--- src/rtl/pipe_stage_skid_reg.sv ---
// Parametrised inter-stage register with a 2-entry skid buffer,
// synchronous flush and sticky interrupt capture.
module pipe_stage_skid_reg #(
   parameter int DATA_W = 59,
   parameter int CTRL_W = 35,
   parameter int INT_W  = 2
) (
   input  logic              clk,
   input  logic              reset,
   input  logic              flush,
   input  logic              in_valid,
   output logic              in_ready,
   input  logic [DATA_W-1:0] in_data,
   input  logic [CTRL_W-1:0] in_ctrl,
   input  logic [INT_W-1:0]  int_in,
   output logic              out_valid,
   input  logic              out_ready,
   output logic [DATA_W-1:0] out_data,
   output logic [CTRL_W-1:0] out_ctrl,
   output logic [INT_W-1:0]  out_int,
   output logic [1:0]        occupancy
);

   logic              m_valid;
   logic [DATA_W-1:0] m_data;
   logic [CTRL_W-1:0] m_ctrl;
   logic [INT_W-1:0]  m_int;

   logic              s_valid;
   logic [DATA_W-1:0] s_data;
   logic [CTRL_W-1:0] s_ctrl;
   logic [INT_W-1:0]  s_int;

   logic [INT_W-1:0]  pend;
   logic [INT_W-1:0]  int_cap;
   logic              accept;
   logic              take;

   assign in_ready  = !s_valid;
   assign accept    = in_valid & in_ready & !flush;
   assign take      = m_valid & out_ready;
   assign int_cap   = pend | int_in;

   assign out_valid = m_valid;
   assign out_data  = m_data;
   assign out_ctrl  = m_valid ? m_ctrl : '0;
   assign out_int   = m_valid ? m_int : '0;
   assign occupancy = {1'b0, m_valid} + {1'b0, s_valid};

   // Pending flags survive flushes; only an accepted word drains them.
   always_ff @(posedge clk or negedge reset) begin
      if (!reset) begin
         pend <= '0;
      end else if (accept) begin
         pend <= '0;
      end else begin
         pend <= int_cap;
      end
   end

   always_ff @(posedge clk or negedge reset) begin
      if (!reset) begin
         m_valid <= 1'b0;
         m_data  <= '0;
         m_ctrl  <= '0;
         m_int   <= '0;
         s_valid <= 1'b0;
         s_data  <= '0;
         s_ctrl  <= '0;
         s_int   <= '0;
      end else if (flush) begin
         m_valid <= 1'b0;
         s_valid <= 1'b0;
      end else if (!m_valid || take) begin
         if (s_valid) begin
            m_valid <= 1'b1;
            m_data  <= s_data;
            m_ctrl  <= s_ctrl;
            m_int   <= s_int;
            s_valid <= accept;
            if (accept) begin
               s_data <= in_data;
               s_ctrl <= in_ctrl;
               s_int  <= int_cap;
            end
         end else begin
            m_valid <= accept;
            if (accept) begin
               m_data <= in_data;
               m_ctrl <= in_ctrl;
               m_int  <= int_cap;
            end
         end
      end else if (accept) begin
         s_valid <= 1'b1;
         s_data  <= in_data;
         s_ctrl  <= in_ctrl;
         s_int   <= int_cap;
      end
   end

endmodule

--- config.mk ---
export PLATFORM = ihp-sg13g2
export DESIGN_NAME = pipe_stage_skid_reg
export DESIGN_NICKNAME = d
export VERILOG_FILES = /design/src/rtl/pipe_stage_skid_reg.sv
export SDC_FILE = /design/constraint.sdc
export NUM_CORES = 1
export LEC_CHECK = 0
export BUFFER_PORTS_ARGS = -buffer_cell sg13g2_buf_2
export CAP_MARGIN = 25
export CELL_PAD_IN_SITES_DETAIL_PLACEMENT = 2
export CELL_PAD_IN_SITES_GLOBAL_PLACEMENT = 2
export CORE_MARGIN = 25
export CORE_UTILIZATION = 37
export CTS_BUF_LIST = sg13g2_buf_8
export DETAILED_ROUTE_END_ITERATION = 10
export PLACE_DENSITY_LB_ADDON = 0.1
export SLEW_MARGIN = 25
export SYNTH_ARGS = -nofsm -noshare
export SYNTH_HDL_FRONTEND = slang
export SYNTH_SLANG_ARGS = --single-unit
--- constraint.sdc ---
create_clock -name clk -period 0.9 [get_ports clk]
set_input_delay 0.045 -clock clk [delete_from_list [all_inputs] [get_ports clk]]
set_output_delay 0.045 -clock clk [all_outputs]
set_load 0.05 [all_outputs]
# Word level (Yosys, flattened, before mapping)
# Index checks and enable logic that the tools add are counted.
[classes]
n_addsub = 1
mux = 25
eq_ne = 1
n_reduce_logical = 9
bitwise = 5
[ops]
columns = ["operator", "n"]
rows = [
  ["$mux W59", 5],
  ["$mux W35", 6],
  ["$mux W2", 7],
  ["$mux W1", 7],
  ["$reduce_bool A2 Y1", 2],
  ["$and A1 B1 Y1", 3],
  ["$logic_not A1 Y1", 3],
  ["$reduce_and A3 Y1", 1],
  ["$reduce_bool A3 Y1", 1],
  ["$add A1 B1 Y2", 1],
  ["$ne A2 B2 Y1 const B", 1],
  ["$or A2 B2 Y2", 1],
  ["$reduce_and A2 Y1", 1],
  ["$logic_or A1 B1 Y1", 1],
  ["$not A1 Y1", 1],
]
[word_totals]
out_inout_bits = 100
inputBits = 101
reg_bits = 196
wordCells = 50

# Longest topological paths before layout
# Gate-level depths: netlist (run 1).
[depth]
word_depth = 6
ltp_mapped = 7
ltp_nobuf = 3

# Worst setup path before layout (run 1)
# No wires, ideal clock.
[synth_timing]
kind = "register to register"
startpoint = "register m_valid (netlist: out_valid)"
endpoint = "register s_int[0]"
required_ps = 778
n_path_buf = 4
setup_time_ps = 122
synth_period_minus_slack_ps = 1163
path_stages_with_launch = 8
path_slack_ps = -263
t_arrival_ps = 1041
cell_sequence = "dfrbpq_1 -> buf_4 -> nand2b_2 -> nor3_2 -> buf_8 -> buf_16 -> buf_16 -> mux2_1"
[synth_via]
elab_chain_cells = 4
[synth_lines]
columns = ["item", "line_no", "text"]
rows = [
  ["from (decl)", "24", "logic m_valid;"],
  ["from (signal assigned)", "87", "m_valid <= accept;"],
  ["$and A1 B1 Y1 / $logic_not A1 Y1 (equally long branches)", "41, 74", ""],
  ["$logic_or A1 B1 Y1 (*)", "74", "end else if (!m_valid || take) begin"],
  ["$ne A2 B2 Y1 (no source line)", "--", ""],
  ["$reduce_and A2 Y1 (no source line)", "--", ""],
  ["to (signal assigned)", "84", "s_int <= int_cap;"],
  ["to (signal assigned)", "98", "s_int <= int_cap;"],
  ["to (decl)", "32", "logic [INT_W-1:0] s_int;"],
]
# Every way passes the cells marked *; elsewhere a longest branch is shown, timed or not.
# A chain may end at the register's enable or synchronous reset.

# Worst setup path after layout (run 1)
[layout_timing]
startpoint = "register s_valid"
endpoint = "register m_ctrl[9]"
[layout_via]
elab_chain_cells = 5
[layout_lines]
columns = ["item", "line_no", "text"]
rows = [
  ["from (decl)", "29", "logic s_valid;"],
  ["from (signal assigned)", "80", "s_valid <= accept;"],
  ["$logic_not A1 Y1", "39", "assign in_ready = !s_valid;"],
  ["$and A1 B1 Y1 (2 in a row)", "40", "assign accept = in_valid & in_ready & !flush;"],
  ["$reduce_bool A2 Y1 (no source line)", "--", ""],
  ["$reduce_and A3 Y1 (no source line)", "--", ""],
  ["to (signal assigned)", "78", "m_ctrl <= s_ctrl;"],
  ["to (signal assigned)", "90", "m_ctrl <= in_ctrl;"],
  ["to (decl)", "26", "logic [CTRL_W-1:0] m_ctrl;"],
]
# Parallel ways exist; a longest one is shown, timed or not.

==> metrics.yaml, run 1 <==
status:
  status: "finished with violations"
  violations: "fanout limit, setup timing"
sta:
  rsz0062_at_grt: "true"
  fin_skew_ns: 0.00504
  hold_viol: 0
  fmaxAchievable_mhz: 895
  tightest_slew_ns: 0.232
  maxSlewViolCount: 0
  setup_violations: 232
  fin_crit_ns: 1.12
  period_share_pct: 124
  finalWorstSetupSlack_ns: -0.218
  drv_fanout: 1
  slew_headroom_pct: 90.8
synth:
  ys.flop_type: "dfrbpq_1"
  synth.most_common_cell: "mux2_1"
  synth.avg_cell_area_um2: 27.8
  synth_largest_area_cell: "dfrbpq_1"
  synth_commonest_cells: "mux2_1 (286), dfrbpq_1 (196), and2_1 (38)"
  ys_ff_latch: 196
  synth.distinct_cells: 20
  yosysTopAreaCellShare_pct: 59.6
  synthCells: 580
  syn_nets: 681
  ys.warnings.count: 1
  ys_seq_area_share_pct: 59.6
  syn_area_um2: 16100
  synth_area_leaders: "dfrbpq_1 (60%), mux2_1 (32%), and2_1 (2.1%), buf_16 (1.7%), buf_8 (1.6%)"
final_layout:
  stdcell_area_um2: 23900
  regArea_um2: 9610
  drive_gt1_share_pct: 36.0
  fin_util_pct: 56.3
  area_growth_syn_to_layout_pct: 48.4
  antennaDiodeCount: 0
  nFillCells: 2221
  finish.net_count: 1135
  finalNonFillerCells: 1037
  multi_input_area_um2: 5770
floorplan:
  taps: 0
  floorplan.initialDensity_pct: 38.0
  fp.dieH_um: 259
  fp-row-count: 54
  fp.dieW_um: 259
  io_pins: 201
  core_area_um2: 42400
  dieArea_um2: 66900
critical_path:
  worst_ep_required_time_ns: 1.08
  crit_fanout: 7
  crit_path_cell_trace: "buf_8, nor2_2, buf_2, nor3_2, buf_8, buf_16, buf_16, mux2_1"
  cp-end-kind: "flop"
  worstSetupPathType: "reg2reg"
  cp.arrival_ns: 1.30
  cpMaxStageDelayCell: "dfrbpq_2"
  cpLargestDelayFamily: "buffers and inverters"
  cp_num_buf_inv: 5
  start_kind: "flop"
  cp_slowest_stage_delay_ns: 0.21
place:
  placed_area_um2: 18900
  port_buffers: 200
  dp_cells: 848
  globalplace.congestion: 0.526
  hpwlAfterDp_um: 27700
clocking:
  cts_root_buffer: "buf_8"
  cts_tree: "built"
  clk_pin_slew_ns: 0.03
  insertion_delay_ns: 0.31
  cts_sinks: 196
  clockBufferDepth: 3
  cts_inserted_buffers: 49
  h-tree-depth: 5
power:
  ir_drop_mv: 22.4
  cellLeakagePower_nw: 1430
  cellPowerDensity_nw_per_um2: 1080
detailed_routing:
  vias: 5945
  viasPerCell: 5.73
  ant_nets: 0
  wirelength_um: 38200
  wl_per_cell_um: 36.8
  drc_errors: 0
  dr.pass1.iters: 4
  drtIter0Drc: 220
worst_hold_path:
  hold_class: "in2async"
global_routing:
  grt_max_degree: 17
  track_usage_pct: 7.49
  grt_pass1_wl_um: 56300
  gr-total-overflow: 0
  grt_pass1_vias: 6994
  antenna_found_initial: 0
job:
  maxCapViolations: 0
where the power goes:
group / internal, W / switching, W / total, W
logic: 0.00245 / 0.00210 / 0.00456
registers: 0.0141 / 0.000689 / 0.0148
clock network: 0.00401 / 0.00250 / 0.00650
path summary, 6_finish.rpt:
kind / from / to / slack (ns) / depth (start not counted)
max: s_valid / m_ctrl[9] / -0.22 / 8
min: reset / m_ctrl[32] / 0.06 / 2
max reg2reg: s_valid / m_ctrl[9] / -0.22 / 8
min reg2reg: out_data[46] / out_data[46] / 0.32 / 1
max in group asynchronous: reset / out_data[38] / 0.46 / 4
min in group clk: out_ready / s_valid / 0.06 / 4
worst reg2reg max path, delay by kind of cell (launching register included):
kind | cells | stage delay, ns
buf+inv | 5 | 0.47
flops | 1 | 0.21
mux | 1 | 0.17
simple gates | 2 | 0.14
through the flow:
stage                     setup slack, ns  setup TNS [ns]  hold WS, ns  total power, W
final                              -0.218          -32.01       0.0619          0.0259
after global routing               -0.260          -43.90       0.0438          0.0268
after CTS                          -0.164          -26.93       0.0285          0.0259
after detailed placement           -0.235          -34.48        0.247          0.0187
after global placement             -0.183          -25.48        0.243          0.0185
after floorplan                    -0.151          -22.78       0.0977          0.0172
routing by layer:
metal | vias to the layer above | share of wire (%) | global-route usage (%) | wire length (um)
Metal4 | 0 | 0.21 | 0 | 80
Metal1 | 3129 | - | - | -
Metal2 | 2802 | 57 | 19.3 | 21900
Metal3 | 14 | 42 | 11.5 | 16100
Metal5 | - | 0 | 0 | 0
cells by family after synthesis:
group,count (synthesis),share of synthesized area (%)
AOI/OAI and AO/OA,3,0.169
muxes,286,32.2
and+or+nand+nor,54,3.13
DFF,196,59.6
buffers and inverters,40,4.77
xor gates and xnor gates,1,0.0901
cell usage in the layout, fill, tap and decap left out, drive strengths merged, types with 3 or more instances in the layout:
master,n
inv,6
and2,38
nor2,6
dlygate4sd3,97
nor3,3
dfrbpq,196
mux2,286
buf,394
registers in the layout, summed over array words and instances, names as in the netlist:
name	cells
m_int	2
s_valid	1
m_ctrl	35
pend	2
s_ctrl	35
out_valid	1
s_data	59
out_data	59
s_int	2
cell type report:
| class | count | share of cell area, % |
|---|---|---|
| inverter | 1 | 0.0304 |
| sequential | 196 | 40.2 |
| clock buffer | 49 | 4.84 |
| clock inverter | 5 | 0.114 |
| multi-input combinational | 344 | 24.1 |
| timing repair buffer | 442 | 30.7 |
timing repair:
| item | in CTS | in global routing |
|---|---|---|
| resized for setup | 185 | 38 |
| setup buffers | 23 | 25 |
| endpoints found under the setup margin | 233 | 235 |
| endpoints found under the hold margin | 99 | 0 |
| pin swaps | 6 | 3 |
| hold buffers | 97 | 0 |
| cloned | 0 | 0 |
Power figures use the tool's default switching activity.
==> inputs of run 2 (changes only) <==
--- a/config.mk
+++ b/config.mk
@@ -10,9 +10,9 @@
 export CELL_PAD_IN_SITES_DETAIL_PLACEMENT = 2
 export CELL_PAD_IN_SITES_GLOBAL_PLACEMENT = 2
 export CORE_MARGIN = 25
-export CORE_UTILIZATION = 37
-export CTS_BUF_LIST = sg13g2_buf_8
+export CORE_UTILIZATION = 44
 export DETAILED_ROUTE_END_ITERATION = 10
+export GPL_TIMING_DRIVEN = 0
 export PLACE_DENSITY_LB_ADDON = 0.1
 export SLEW_MARGIN = 25
 export SYNTH_ARGS = -nofsm -noshare
==> constraint.sdc (replaced) <==
create_clock -name clk -period 1.4 [get_ports clk]
set_input_delay 0.07 -clock clk [delete_from_list [all_inputs] [get_ports clk]]
set_output_delay 0.07 -clock clk [all_outputs]
set_load 0.05 [all_outputs]
==> run 2 against run 1 <==
- the run ends with fanout limit unresolved
- clock-buffer cell count unchanged
- fmax decreased by 15%
- sequential share of layout area increased by 3.6 points
- non-clock buffer count decreased by 29
- design area decreased by 8.3%
- first-iteration DRC count increased by 23%
- worst hold slack improved by 0.12 ns
- clock skew decreased by 0.0015 ns
- wire length increased by 5.1%
- combinational power decreased by 42%
- power decreased by 33%
- critical path type unchanged
- largest cell class unchanged
==> metrics.yaml, run 2 (synthesized netlist as in run 1, its figures left out) <==
final_layout:
  final_common_cell: "mux2_1"
  nFillCells: 1811  # -18%
  area_growth_syn_to_layout_pct: 36.1
  fin_util_pct: 60.9  # +4.5 points
  antennaDiodeCount: 0  # unchanged
  finish.net_count: 1106  # -2.6%
  drive_gt1_share_pct: 31.3  # -4.7 points
  final_cell_mix: "mux2_1 (286), buf_2 (214), dfrbpq_1 (194)"
  finalNonFillerCells: 1007  # -2.9%
clocking:
  cts_tree: "built"
  clockBufferDepth: 3  # unchanged
  cts_inserted_buffers: 49  # unchanged
  clk_pin_slew_ns: 0.03  # about the same
  insertion_delay_ns: 0.37  # +0.06 ns
  cts_root_buffer: "buf_8"
  cts_sinks: 196  # unchanged
  h-tree-depth: 5  # unchanged
critical_path:
  crit_fanout: 8  # +1
  cp_slowest_stage_delay_ns: 0.23  # +0.02 ns
  worst_ep_required_time_ns: 1.65  # +0.57 ns
  crit_top_cell: "buf_8"
  crit_path_cell_trace: "buf_8, buf_8, buf_8, buf_4, buf_2, buf_1, mux2_1, mux2_1"
  start_kind: "flop"
  cp.arrival_ns: 1.57  # +0.27 ns
  worstSetupPathType: "reg2reg"
  cpMaxStageDelayCell: "buf_1"
  cp-end-kind: "flop"
global_routing:
  grt_pass1_wl_um: 59000  # +4.7%
  grt_pass1_vias: 7093  # +1.4%
  grt_max_degree: 17  # unchanged
  antenna_found_initial: 0  # unchanged
  gr-total-overflow: 0  # unchanged
  track_usage_pct: 9.02  # +1.5 points
floorplan:
  taps: 0  # unchanged
  floorplan.initialDensity_pct: 44.7  # +6.8 points
  io_pins: 201  # unchanged
  fp-row-count: 50  # -7.4%
  core_area_um2: 36000  # -15%
  dieArea_um2: 58200  # -13%
  fp.dieW_um: 241  # -6.7%
  fp.dieH_um: 241  # -6.7%
sta:
  fin_crit_ns: 1.32  # +0.199 ns
  slew_headroom_pct: 88.7  # -2.0 points
  maxSlewViolCount: 0  # unchanged
  period_share_pct: 94.0  # -30 points
  hold_viol: 0  # unchanged
  rsz0062_at_grt: "false"
  tightest_slew_ns: 0.283  # +0.0511 ns
  fmaxAchievable_mhz: 760  # -15%
  drv_fanout: 1  # unchanged
  setup_violations: 0  # -100%
  fin_skew_ns: 0.00356  # -0.00148 ns
place:
  globalplace.congestion: 0.559  # +6.3%
  hpwlAfterDp_um: 28900  # +4.1%
  port_buffers: 200  # unchanged
  dp_cells: 851  # +0.35%
status:
  violations: "fanout limit"
  status: "finished with violations"
detailed_routing:
  wirelength_um: 40100  # +5.1%
  viasPerCell: 6.05  # +5.5%
  drc_errors: 0  # unchanged
  vias: 6090  # +2.4%
  wl_per_cell_um: 39.8  # +8.3%
  ant_nets: 0  # unchanged
  drtIter0Drc: 271  # +23%
  dr.pass1.iters: 4  # unchanged
power:
  ir_drop_mv: 10.2  # -55%
  p_seq_share_pct: 55.0  # -2.2 points
  switching_share_pct: 20.5  # about the same
  p_comb_share_pct: 15.2  # -2.4 points
  p_switching_w: 0.00354  # -33%
  p_int_w: 0.0137  # -33%
  cellPowerDensity_nw_per_um2: 789  # -27%
  clockPowerShare_pct: 29.8  # +4.7 points
  cellLeakagePower_nw: 1090  # -24%
worst_hold_path:
  hold_class: "in2reg"
job:
  maxCapViolations: 0  # unchanged
## run 2: cell types whose count changed in the layout (fill, tap and decap cells not counted), sizes merged
cell,delta
buf,-34
dlygate4sd3,+5
inv,-1
## run 2: final timing paths
check	from	slack (ns)	endpoint	cells past startpoint
max in group asynchronous	reset	0.40	s_data[9]	6
worst max-delay path	s_valid	0.08	m_ctrl[8]	8
min in group asynchronous	reset	0.31	s_ctrl[34]	3
worst min register to register	out_data[5]	0.31	out_data[5]	1
worst max register to register	s_valid	0.08	m_ctrl[8]	8
worst min-delay path	in_valid	0.18	s_data[14]	6
## run 2: metrics by stage
step           area, um2  total power, W  worst slack (ns)  TNS, ns  hold slack, ns
2_1_floorplan      16100          0.0110             0.237        0           0.123
3_3_place_gp       17900          0.0118             -1.26  -235.86           0.233
3_5_place_dp       18400          0.0119            -0.543   -34.60           0.236
4_1_cts            21800          0.0173          0.000991        0           0.173
5_1_grt            21900          0.0178           0.00939        0           0.182
6_report           21900          0.0173            0.0838        0           0.177
## run 2: cell type report
cell class | count | area (um2) | area share, %
buffer | 39 | 800 | 3.65
clock buffer | 49 | 1500 | 6.86
clock inverter | 4 | 21.8 | 0.0993
inverter | 1 | 5.44 | 0.0248
multi-input combinational | 344 | 5740 | 26.2
sequential | 196 | 9610 | 43.8
timing repair buffer | 374 | 4240 | 19.4
## run 2: repair_timing
action                     in CTS  in global routing
hold endpoints to repair      181                  0
resized for setup              37                 20
pin swaps                       1                  2
setup endpoints to repair     129                112
setup buffers                   1                  0
hold buffers                  102                  0
## run 2: power by group through the flow
stage | sequential (W) | clock (W) | combinational, W
6_report | 0.00951 | 0.00515 | 0.00263
5_1_grt | 0.00959 | 0.00543 | 0.00279
4_1_cts | 0.00950 | 0.00518 | 0.00262
3_5_place_dp | 0.00954 | 0 | 0.00239
3_3_place_gp | 0.00953 | 0 | 0.00228
2_1_floorplan | 0.00992 | 0 | 0.00110
## run 2: routing by layer
layer / vias up / routed length, um / GRT usage [%]
Metal2: 2996 / 23300 / 23.8
Metal4: 0 / 143 / 0.0821
Metal1: 3078 / - / -
Metal3: 16 / 16700 / 13.3
Metal5: - / 0 / 0
## run 2: critical path: cells and delay by family, from the launching register on
kind / cells / cell delay [ns]
multiplexers: 2 / 0.34
flip-flops: 1 / 0.19
buffers and inverters: 6 / 0.67
==> inputs of run 3 (changes only) <==
--- a/config.mk
+++ b/config.mk
@@ -5,13 +5,13 @@
 export SDC_FILE = /design/constraint.sdc
 export NUM_CORES = 1
 export LEC_CHECK = 0
-export BUFFER_PORTS_ARGS = -buffer_cell sg13g2_buf_2
 export CAP_MARGIN = 25
 export CELL_PAD_IN_SITES_DETAIL_PLACEMENT = 2
 export CELL_PAD_IN_SITES_GLOBAL_PLACEMENT = 2
 export CORE_MARGIN = 25
-export CORE_UTILIZATION = 44
+export CORE_UTILIZATION = 49
 export DETAILED_ROUTE_END_ITERATION = 10
+export DONT_BUFFER_PORTS = 1
 export GPL_TIMING_DRIVEN = 0
 export PLACE_DENSITY_LB_ADDON = 0.1
 export SLEW_MARGIN = 25
==> run 3 against run 2 <==
- the flow finishes with violations (hold timing, fanout limit, setup timing)
- fmax is 6.8% lower
- core utilization up 2.6 points
- global-route usage decreased by 0.14 points
- first-iteration DRC count down 9.6%
==> metrics.yaml, run 3 (synthesized netlist as in run 1, its figures left out) <==
sta:
  period_share_pct: 101  # +6.8 points
  fin_hold_ws_ns: -0.167  # -0.344 ns
  fin_tns_setup_ns: -0.0115  # -0.0115 ns
  slew_headroom_pct: 79.4  # -9.3 points
  rsz0062_at_grt: "true"
  maxSlewViolCount: 0  # unchanged
  fmaxAchievable_mhz: 708  # -6.8%
  fin_skew_ns: 0.00959  # +0.00603 ns
  fin_crit_ns: 1.41  # +0.0953 ns
  drv_fanout: 1  # unchanged
  tightest_slew_ns: 0.516  # +0.233 ns
  setup_violations: 1  # +1
  finalWorstSetupSlack_ns: -0.0115  # -0.0953 ns
  hold_viol: 49  # +49
global_routing:
  grt_max_degree: 163  # +146
  antenna_found_initial: 0  # unchanged
  grt_pass1_vias: 6222  # -12%
  track_usage_pct: 8.88  # -0.14 points
  grt_pass1_wl_um: 53500  # -9.2%
  gr-total-overflow: 0  # unchanged
floorplan:
  core_area_um2: 32100  # -11%
  floorplan.initialDensity_pct: 50.2  # +5.5 points
  taps: 0  # unchanged
  fp-row-count: 47  # -6.0%
  io_pins: 201  # unchanged
  fp.dieH_um: 231  # -4.2%
  dieArea_um2: 53500  # -8.1%
  fp.dieW_um: 231  # -4.2%
critical_path:
  worstSetupPathType: "reg2out"
  cpMaxStageDelayCell: "xor2_1"
  crit_path_cell_trace: "buf_8, buf_16, buf_16, xor2_1"
  cp-end-kind: "primary output"
  worstRegToRegCells: 10  # +2
  start_kind: "flop"
  crit_fanout: 5  # -3
  cp.arrival_ns: 1.34  # -0.23 ns
  crit_top_cell: "buf_16"
  worst_ep_required_time_ns: 1.33  # -0.32 ns
  cp_slowest_stage_delay_ns: 0.42  # +0.19 ns
final_layout:
  finalNonFillerCells: 793  # -21%
  stdcell_area_um2: 20300  # -7.2%
  drive_gt1_share_pct: 20.7  # -11 points
  nFillCells: 1475  # -19%
  final_cell_mix: "mux2_1 (286), dfrbpq_1 (195), dlygate4sd3_1 (101)"
  finish.net_count: 892  # -19%
  antennaDiodeCount: 0  # unchanged
  final_common_cell: "mux2_1"
  area_growth_syn_to_layout_pct: 26.3
clocking:
  h-tree-depth: 5  # unchanged
  cts_sinks: 196  # unchanged
  clockBufferDepth: 3  # unchanged
  cts_tree: "built"
  cts_inserted_buffers: 49  # unchanged
  insertion_delay_ns: 0.38  # about the same
  clk_pin_slew_ns: 0.03  # about the same
  cts_root_buffer: "buf_8"
place:
  globalplace.congestion: 0.557  # -0.23%
  port_buffers: 0  # -100%
  placed_area_um2: 16400  # -11%
  hpwlAfterDp_um: 24400  # -16%
  dp_cells: 615  # -28%
  place_ws_ns: -0.813  # -0.270 ns
job:
  maxCapViolations: 0  # unchanged
power:
  cellPowerDensity_nw_per_um2: 831  # +5.4%
  cellLeakagePower_nw: 946  # -13%
  ir_drop_mv: 10.5  # +2.7%
detailed_routing:
  drtIter0Drc: 245  # -9.6%
  viasPerCell: 6.78  # +12%
  drc_errors: 0  # unchanged
  wl_per_cell_um: 47.1  # +18%
  vias: 5379  # -12%
  wirelength_um: 37300  # -6.9%
  dr.pass1.iters: 4  # unchanged
  ant_nets: 0  # unchanged
worst_hold_path:
  hold_class: "in2async"
status:
  status: "finished with violations"
  violations: "hold timing, fanout limit, setup timing"
## run 3: critical path: cells and delay by family, from the launching register on
family                    cells  cell delay, ns
DFF                           1            0.28
xor gates and xnor gates      1            0.42
buffers and inverters         3            0.26
## run 3: worst paths after layout
check	end	from	slack [ns]
max reg2reg	s_ctrl[10]	out_valid	0.04
min	s_ctrl[6]	reset	-0.17
max in group asynchronous	m_ctrl[26]	reset	0.49
max	occupancy[0]	out_valid	-0.01
min in group clk	out_data[21]	flush	0.03
min reg2reg	m_ctrl[1]	m_ctrl[1]	0.32
## run 3: through the flow
step / util [%] / hold slack, ns / power (W)
after floorplan: - / 0.123 / 0.0110
after global placement: 50.2 / 0.136 / 0.0113
after detailed placement: 51.0 / 0.136 / 0.0114
after CTS: 62.3 / 0.00512 / 0.0168
after global routing: 63.4 / 0.00277 / 0.0174
final: 63.4 / -0.167 / 0.0169
## run 3: timing repair
item                                    in CTS  in global routing
endpoints found under the setup margin     214                131
setup buffers                                2                 17
hold endpoints to repair                   231                  0
resized for setup                           96                 25
hold buffers                               101                  0
pin swaps                                    5                  3
## run 3: layout make-up
type                       count  area (um2)  share of cell area (%)
buffer                        38         840                    4.13
clock buffer                  49        1500                    7.40
clock inverter                 4        21.8                   0.107
inverter                       1        5.44                  0.0268
multi-input combinational    344        5790                    28.5
sequential                   196        9600                    47.2
timing repair buffer         161        2570                    12.6
## run 3: per-layer routing
layer | track usage, % | routed length [um]
Metal3 | 13.7 | 15900
Metal2 | 22.6 | 21100
Metal4 | 0.177 | 356
Metal5 | 0 | 6
## run 3: power by group
group          switching, W  internal, W
logic              0.000614      0.00102
registers           0.00103      0.00908
clock network       0.00176      0.00340
total               0.00340       0.0135
